**src/rtl/uart_pkg.sv**
```systemverilog
// Shared definitions for the FIFO-fed UART transmitter: FSM encoding,
// parity modes and the counter width helper.
package uart_pkg;

   typedef enum logic [2:0] {
      ST_IDLE   = 3'd0,
      ST_REQ    = 3'd1,
      ST_LOAD   = 3'd2,
      ST_START  = 3'd3,
      ST_DATA   = 3'd4,
      ST_PARITY = 3'd5,
      ST_STOP   = 3'd6
   } uart_state_t;

   localparam int PARITY_NONE = 0;
   localparam int PARITY_EVEN = 1;
   localparam int PARITY_ODD  = 2;

   // clog2 with a floor of one bit, so degenerate ranges still get a real register
   function automatic int width_of(input int n);
      int w;
      w = $clog2(n);
      return (w < 1) ? 1 : w;
   endfunction

endpackage

```
**src/rtl/fifo_uart_tx_if.sv**
```systemverilog
// Read port of the synchronous TX FIFO as seen by the UART drain.
// master = UART transmitter side, slave = FIFO side.
interface fifo_uart_tx_if #(
   parameter int DATA_WIDTH = 8
);
   logic                  fifo_rd_en;
   logic                  fifo_empty;
   logic [DATA_WIDTH-1:0] fifo_dout;

   modport master (
      output fifo_rd_en,
      input  fifo_empty,
      input  fifo_dout
   );

   modport slave (
      input  fifo_rd_en,
      output fifo_empty,
      output fifo_dout
   );
endinterface

```
**src/rtl/uart_baud_gen.sv**
```systemverilog
// Bit-time counter: counts 0..CLK_DIV-1 while run is high and flags the
// last cycle of each bit with a one-cycle tick.
module uart_baud_gen
   import uart_pkg::*;
#(
   parameter int CLK_DIV = 16
) (
   input  logic clk,
   input  logic rst_n,
   input  logic run,
   output logic tick
);

   localparam int              CW   = width_of(CLK_DIV);
   localparam logic [CW-1:0]   LAST = CW'(CLK_DIV - 1);

   logic [CW-1:0] cnt_q;

   always_ff @(posedge clk or negedge rst_n) begin
      if (!rst_n) begin
         cnt_q <= '0;
      end else if (!run || cnt_q == LAST) begin
         cnt_q <= '0;
      end else begin
         cnt_q <= cnt_q + 1'b1;
      end
   end

   assign tick = run && (cnt_q == LAST);

endmodule

```
**src/rtl/fifo_uart_tx.sv**
```systemverilog
// Pops one byte per frame from the TX FIFO and serializes it on txd as an
// async UART frame (start, LSB-first data, optional parity, stop bits).
//
// state  | meaning
// IDLE   | line high, waiting for tx_en and a non-empty FIFO
// REQ    | one-cycle pop request on fifo_rd_en
// LOAD   | FIFO data valid; capture byte and parity
// START  | start bit (low), one bit time
// DATA   | data bits, LSB first, one bit time each
// PARITY | parity bit, only when PARITY != none
// STOP   | STOP_BITS bit times high; frame_done on the last cycle
module fifo_uart_tx
   import uart_pkg::*;
#(
   parameter int DATA_WIDTH = 8,
   parameter int CLK_DIV    = 16,
   parameter int PARITY     = 0,
   parameter int STOP_BITS  = 1
) (
   input  logic            clk,
   input  logic            rst_n,
   input  logic            tx_en,
   fifo_uart_tx_if.master  fifo,
   output logic            txd,
   output logic            busy,
   output logic            frame_done
);

   localparam int            BW        = width_of(DATA_WIDTH + 1);
   localparam logic [BW-1:0] DATA_LAST = BW'(DATA_WIDTH - 1);
   localparam logic [BW-1:0] STOP_LAST = BW'(STOP_BITS - 1);

   uart_state_t           state_q, state_d;
   logic [DATA_WIDTH-1:0] shreg_q, shreg_d;
   logic [BW-1:0]         bit_q, bit_d;
   logic                  par_q, par_d;
   logic                  rd_en_q, rd_en_d;
   logic                  txd_q, txd_d;
   logic                  run;
   logic                  tick;

   uart_baud_gen #(
      .CLK_DIV (CLK_DIV)
   ) u_baud (
      .clk   (clk),
      .rst_n (rst_n),
      .run   (run),
      .tick  (tick)
   );

   assign run = (state_q == ST_START) || (state_q == ST_DATA) ||
                (state_q == ST_PARITY) || (state_q == ST_STOP);

   always_ff @(posedge clk or negedge rst_n) begin
      if (!rst_n) begin
         state_q <= ST_IDLE;
         shreg_q <= '0;
         bit_q   <= '0;
         par_q   <= 1'b0;
         rd_en_q <= 1'b0;
         txd_q   <= 1'b1;
      end else begin
         state_q <= state_d;
         shreg_q <= shreg_d;
         bit_q   <= bit_d;
         par_q   <= par_d;
         rd_en_q <= rd_en_d;
         txd_q   <= txd_d;
      end
   end

   always_comb begin
      state_d    = state_q;
      shreg_d    = shreg_q;
      bit_d      = bit_q;
      par_d      = par_q;
      rd_en_d    = 1'b0;
      frame_done = 1'b0;

      case (state_q)
         ST_IDLE: begin
            // empty is only looked at here, long after the previous pop
            if (tx_en && !fifo.fifo_empty) begin
               state_d = ST_REQ;
               rd_en_d = 1'b1;
            end
         end
         ST_REQ: begin
            state_d = ST_LOAD;
         end
         ST_LOAD: begin
            shreg_d = fifo.fifo_dout;
            par_d   = (PARITY == PARITY_ODD) ? ~(^fifo.fifo_dout) : ^fifo.fifo_dout;
            bit_d   = '0;
            state_d = ST_START;
         end
         ST_START: begin
            if (tick) begin
               bit_d   = '0;
               state_d = ST_DATA;
            end
         end
         ST_DATA: begin
            if (tick) begin
               shreg_d = shreg_q >> 1;
               if (bit_q == DATA_LAST) begin
                  bit_d   = '0;
                  state_d = (PARITY != PARITY_NONE) ? ST_PARITY : ST_STOP;
               end else begin
                  bit_d = bit_q + 1'b1;
               end
            end
         end
         ST_PARITY: begin
            if (tick) begin
               bit_d   = '0;
               state_d = ST_STOP;
            end
         end
         ST_STOP: begin
            if (tick) begin
               if (bit_q == STOP_LAST) begin
                  frame_done = 1'b1;
                  state_d    = ST_IDLE;
               end else begin
                  bit_d = bit_q + 1'b1;
               end
            end
         end
         default: begin
            state_d = ST_IDLE;
         end
      endcase

      // txd is registered from the next state so the pin never sees decode glitches
      case (state_d)
         ST_START:  txd_d = 1'b0;
         ST_DATA:   txd_d = shreg_d[0];
         ST_PARITY: txd_d = par_q;
         default:   txd_d = 1'b1;
      endcase
   end

   assign txd             = txd_q;
   assign busy            = (state_q != ST_IDLE);
   assign fifo.fifo_rd_en = rd_en_q;

endmodule

```
**src/flat_wrapper.sv**
```systemverilog
// flat-port wrapper written by rule: the top's interface ports become plain ports
module fifo_uart_tx_flat import uart_pkg::*;
#(
   parameter int DATA_WIDTH = 8,
   parameter int CLK_DIV    = 16,
   parameter int PARITY     = 0,
   parameter int STOP_BITS  = 1
)
  (clk, rst_n, tx_en, txd, busy, frame_done, fifo_fifo_rd_en, fifo_fifo_empty, fifo_fifo_dout);
  fifo_uart_tx_if #(.DATA_WIDTH(DATA_WIDTH)) fifo_i ();
  input  logic clk;
  input  logic rst_n;
  input  logic tx_en;
  output logic txd;
  output logic busy;
  output logic frame_done;
  output wire logic [$bits(fifo_i.fifo_rd_en)-1:0] fifo_fifo_rd_en;
  input wire logic [$bits(fifo_i.fifo_empty)-1:0] fifo_fifo_empty;
  input wire logic [$bits(fifo_i.fifo_dout)-1:0] fifo_fifo_dout;
  assign fifo_fifo_rd_en = fifo_i.fifo_rd_en;
  assign fifo_i.fifo_empty = fifo_fifo_empty;
  assign fifo_i.fifo_dout = fifo_fifo_dout;
  fifo_uart_tx #(.DATA_WIDTH(DATA_WIDTH), .CLK_DIV(CLK_DIV), .PARITY(PARITY), .STOP_BITS(STOP_BITS)) u_core (.clk(clk), .rst_n(rst_n), .tx_en(tx_en), .fifo(fifo_i), .txd(txd), .busy(busy), .frame_done(frame_done));
endmodule
```
**config.mk**
```make
export PLATFORM = asap7
export DESIGN_NAME = fifo_uart_tx_flat
export DESIGN_NICKNAME = d
export VERILOG_FILES = /design/src/rtl/uart_pkg.sv /design/src/rtl/fifo_uart_tx_if.sv /design/src/rtl/uart_baud_gen.sv /design/src/rtl/fifo_uart_tx.sv /design/src/flat_wrapper.sv
export SDC_FILE = /design/constraint.sdc
export NUM_CORES = 1
export LEC_CHECK = 0
export BUFFER_PORTS_ARGS = -buffer_cell BUFx2_ASAP7_75t_R
export CAP_MARGIN = 20
export CORE_UTILIZATION = 50
export CORNER = WC
export DETAILED_ROUTE_END_ITERATION = 12
export PLACE_DENSITY = 0.8
export RECOVER_POWER = 50
export REMOVE_ABC_BUFFERS = 1
export SLEW_MARGIN = 20
export SYNTH_ARGS = -nofsm -noshare
export SYNTH_HDL_FRONTEND = slang
export SYNTH_SLANG_ARGS = --single-unit
```
**constraint.sdc**
```tcl
# times in ps, capacitances in fF
create_clock -name clk -period 390 [get_ports clk]
set_input_delay 58.5 -clock clk [delete_from_list [all_inputs] [get_ports clk]]
set_output_delay 58.5 -clock clk [all_outputs]
set_load 0.5 [all_outputs]
```
# Word-level counts from Yosys, hierarchy flattened
# Index checks and enable logic that the tools add are counted.
[op_classes]
n_eq_ne = 15
mux = 23
addsub = 2
reduce_logical = 17
[ops]
columns = ["cell", "count"]
rows = [
  ["$mux W4", 6],
  ["$mux W3", 7],
  ["$pmux W3 S7", 1],
  ["$pmux W4 S4", 1],
  ["$pmux W8 S2", 1],
  ["$eq A3 B3 Y1 const B", 5],
  ["$eq A3 B2 Y1 const B", 3],
  ["$add A4 B1 Y4 const B", 2],
  ["$mux W8", 1],
  ["$reduce_xor A8 Y1", 1],
  ["$ne A2 B1 Y1 const B", 3],
  ["$mux W1", 5],
  ["$reduce_and A5 Y1", 1],
  ["$eq A4 B3 Y1 const B", 1],
  ["$eq A4 B4 Y1 const B", 1],
  ["$logic_not A4 Y1", 1],
  ["$logic_or A1 B1 Y1", 4],
  ["$reduce_bool A4 Y1", 1],
  ["$eq A3 B1 Y1 const B", 1],
  ["$logic_not A3 Y1", 1],
  ["$pmux W1 S3", 1],
  ["$reduce_bool A3 Y1", 1],
  ["$logic_and A1 B1 Y1", 2],
  ["$logic_not A1 Y1", 2],
  ["4 further kinds", 4],
]
[totals]
wordCells = 65
register_bits = 22
out_inout_bits = 4
in_bits = 12

# Depth between registers and ports, before layout
[depth]
depth_word = 9
depth_mapped = 8

# Modules after synthesis
# Synthesis repeated with hierarchy kept, for this count alone.
[unflattened]
cells_unflattened = 144
area_unflattened_um2 = 20.062
[modules_own_cells]
columns = ["mod", "area_per_inst_um2", "cells_each", "n_inst", "seq_area_each_um2"]
rows = [
  ["fifo_uart_tx", 17.379, 128, 1, 6.823],
  ["uart_baud_gen", 2.683, 16, 1, 1.516],
]

# Worst setup path after synthesis
# No wires, ideal clock.
[synth_timing]
path_kind = "reg-to-reg"
from = "register u_core.u_baud.cnt_q[0]"
to = "register u_core.bit_q[2]"
t_required_ps = 353.8
path_slack_ps = -54.1
stages_incl_launch_ff = 7
synth_period_minus_slack_ps = 444.1
t_arrival_ps = 408.0
setup_time_ps = 36.2
path_cell_list = "DFFASRHQNx1 OR4x1 BUFx6f OR4x2 AND3x2 OR5x1 NAND2x1"
[synth_between]
elab_chain_len = 4
elab_cells_between_ends = 6
[synth_lines]
columns = ["element", "line_no", "rtl"]
rows = [
  ["from (decl)", "uart_baud_gen.sv:17", "logic [CW-1:0] cnt_q;"],
  ["from (signal assigned)", "uart_baud_gen.sv:25", "cnt_q <= cnt_q + 1'b1;"],
  ["$eq A4 B4 Y1 *", "uart_baud_gen.sv:29", "assign tick = run && (cnt_q == LAST);"],
  ["$logic_and A1 B1 Y1 *", "uart_baud_gen.sv:29", ""],
  ["$ne A2 B1 Y1 (no line)", "-", ""],
  ["$reduce_and A5 Y1 (no line) *", "-", ""],
  ["to (signal assigned)", "fifo_uart_tx.sv:65", "bit_q <= bit_d;"],
  ["to (decl)", "fifo_uart_tx.sv:35", "logic [BW-1:0] bit_q, bit_d;"],
]
# Every way passes the cells marked *; elsewhere a longest branch is shown, timed or not.
# A chain may end at the register's enable or synchronous reset.

# Worst setup path after layout
[layout_timing]
from = "register u_core.u_baud.cnt_q[3]"
to = "register u_core.bit_q[2]"
# The elaborated chain is that of the path after synthesis.

==> reports/metrics.cfg <==
[drt]
detailedRoute.firstPassIterationCount=3
route.detailed.wl_per_inst_um=1.46
detailroute.wirelength.m4_um=29
drt_first_iter_violations=18
routed-via-count=1452
detail_route.wirelength.m2_um=126
detail-route-antenna-nets=0
detail_route.drc_violations=0
via_per_inst=6.02
wl_um=353
detailroute.wirelength.m3_um=184

[setup_path]
critical_path.startpoint_type=flip-flop
timing_worst_setup_path_type=reg2reg
cp_data_arrival_time_ps=499
critical_path.endpoint_type=flip-flop
data_required_critical_path_ps=436
crit_path_max_fanout=4

[cells_and_area]
finish.cell_count_without_fillers=241
fillCellCount=196
diodes=0
nNetsFinal=210
register_area_um2=8.34
multiInputGateArea_um2=9.43
drive_above_1_share_pct=41.1
area.growth.synth_to_final_pct=25.5

[synthesis]
synth_top_cell_by_area=DFFASRHQNx1_ASAP7_75t_R
synthDistinctLibCells=30
synth_area_leaders=DFFASRHQNx1_ASAP7_75t_R (43%), XNOR2x2_ASAP7_75t_R (5.8%), AO221x1_ASAP7_75t_R (5.2%), INVx1_ASAP7_75t_R (4.9%), OA21x2_ASAP7_75t_R (4.7%)
yosysSeqAreaShare_pct=42.8
postSynthCellCount=140
post_synth_top_flop=DFFASRHQNx1_ASAP7_75t_R
synth_largest_type_area_fraction_pct=42.8
synth.yosys.warnings=1
netlist_area_um2=19.5
syn_area_per_cell_um2=0.139
async_flop_share_pct=100
netlist_top_cells_count=DFFASRHQNx1_ASAP7_75t_R (22), INVx1_ASAP7_75t_R (22), AND2x2_ASAP7_75t_R (10)
ys_seq_elements=22

[sta]
worst_clock_skew_ps=7.24
final.setup.worst_slack_ps=-63.4
report.final.setup_viol=13
rsz0062_at_grt=true
finalHoldViolations=0
fin_crit_sh_pct=116
setup-tns-final_ps=-630
finalCriticalPeriod_ps=453
timing.slew.headroom_pct=53.9
tightestPinTransition_ps=148
fmaxAchievable_mhz=2210
final_max_slew_violation_count=0

[place]
numPlacedInstances=233
dpl.hpwl_um=273
buffer_ports.inserted=15
place_ws_ps=-25.0
gp_congestion=0.506

[grt]
groute.usage.overall_pct=6.85
grt_remaining_overflow=0
grt_start_max_net_pins=23
grt_pass1_wl_um=596
grt_pass1_vias=1458

[clock_tree]
clock-sinks=22
tritoncts=done
cts.reportedPaths.clkPinSlew_ps=58
cts-buffers-inserted=3
clock_tree.buffer_depth=2
clk_latency_ps=71
htree_num_levels=1
clock_tree.root_cell=BUFx2_ASAP7_75t_R

[power_and_ir_drop]
cellLeakagePower_nw=256
power.ir.vdd_worst_uv=2840
post-layout-total-power_mw=0.226
cellPowerDensity_nw_per_um2=9250

[die]
die_h_um=8.24
standard_cell_rows=22
die-area_um2=67.9
ioPinCount=16
die_w_um=8.24
core_area_um2=36.9
initial_utilization_pct=52.8

[run_status]
failed_checks=negative setup slack
outcome=complete, but fails checks

[worst_hold_path]
hold_removal_path_class=in2reg

[run]
maxCapViolations=0

## kinds of logic (layout without fill, tap and decap cells)
kind of cell	count (synthesis)	count (layout)	share of synthesized area [%]
compound gates	36	36	21.1
xor+xnor	9	9	7.40
buf+inv	31	67	9.20
flops	22	22	42.8
other cells	1	22	0.224
simple gates	41	41	19.3
## critical path, cell delays in order (launching register included)
cell	delay, ps
DFFASRHQNx1_ASAP7_75t_R	109
OR4x1_ASAP7_75t_R	63
BUFx2_ASAP7_75t_R	34
BUFx3_ASAP7_75t_R	30
OR4x2_ASAP7_75t_R	68
AND3x2_ASAP7_75t_R	33
OR5x1_ASAP7_75t_R	68
NAND2x1_ASAP7_75t_R	23
## registers in the layout, summed over array words and instances, names as in the netlist
name and cells:
u_core.bit_q 4, u_core.par_q 1, u_core.shreg_q 8, u_core.fifo.fifo_rd_en 1, u_core.u_baud.cnt_q 4, u_core.txd 1
u_core.state_q 3
## through the flow
stage	instance area [um^2]	utilization [%]	hold slack [ps]
after global placement	23.7	64.2	90.4
after global routing	24.5	66.3	1.01
after detailed placement	23.7	64.2	90.5
after floorplan	19.6	-	15.7
final	24.5	66.3	4.63
after CTS	24.4	66.0	3.05
## placed cells by master (no fill, tap or decap), types with 2 or more instances in the layout
cell and count:
AND2x2_ASAP7_75t_R 10, AND3x1_ASAP7_75t_R 7, AO21x1_ASAP7_75t_R 8, AO221x1_ASAP7_75t_R 7, AO32x1_ASAP7_75t_R 2, AOI21x1_ASAP7_75t_R 2
BUFx2_ASAP7_75t_R 36, BUFx3_ASAP7_75t_R 5, BUFx6f_ASAP7_75t_R 2, DFFASRHQNx1_ASAP7_75t_R 22, INVx1_ASAP7_75t_R 22, NAND2x1_ASAP7_75t_R 6
NOR2x1_ASAP7_75t_R 5, NOR2x2_ASAP7_75t_R 2, OA21x2_ASAP7_75t_R 9, OAI21x1_ASAP7_75t_R 4, OR3x1_ASAP7_75t_R 3, OR4x1_ASAP7_75t_R 2
OR4x2_ASAP7_75t_R 2, TIEHIx1_ASAP7_75t_R 22, XNOR2x2_ASAP7_75t_R 7, XOR2x2_ASAP7_75t_R 2
## layer usage
layer  vias up  global-route usage [%]  share of wire, %
M2         790                    14.4                36
M4          13                    1.66               8.2
M1         561                       -                 -
M6           0                       0                 0
M5           0                    2.45               4.0
M7           -                       0                 0
M3          88                    14.7                52
## report_power, final
part / internal, mW / leakage (nW) / total [mW] / switching (mW)
registers: 0.0742 / 50.3 / 0.0828 / 0.00863
clock network: 0.00715 / 3.89 / 0.0233 / 0.0162
logic: 0.0644 / 202 / 0.120 / 0.0555
total: 0.146 / 256 / 0.226 / 0.0803
## final timing paths
check	from	end	slack (ps)	cells after the start
hold reg to reg	u_core.shreg_q[7]	u_core.shreg_q[7]	100	2
hold / removal	tx_en	u_core.fifo.fifo_rd_en	5	2
setup / recovery	u_core.u_baud.cnt_q[3]	u_core.bit_q[2]	-63	7
max in group asynchronous	rst_n	u_core.txd	291	2
setup reg to reg	u_core.u_baud.cnt_q[3]	u_core.bit_q[2]	-63	7
min in group asynchronous	rst_n	u_core.state_q[2]	21	2
## what timing repair did
item	4_1_cts	5_1_grt
hold endpoints to repair	19	0
setup buffers	3	1
setup endpoints to repair	12	14
resized for setup	3	4
hold buffers	1	0
pin swaps	4	7
## layout make-up
cell class                 count  share of cell area (%)
tie                           22                    3.93
timing repair buffer          40                    12.8
clock buffer                   3                   0.894
clock inverter                 1                   0.298
multi-input combinational     86                    38.6
sequential                    22                    34.1
inverter                      23                    4.17
tap                           44                    5.24
Power figures use the tool's default switching activity.
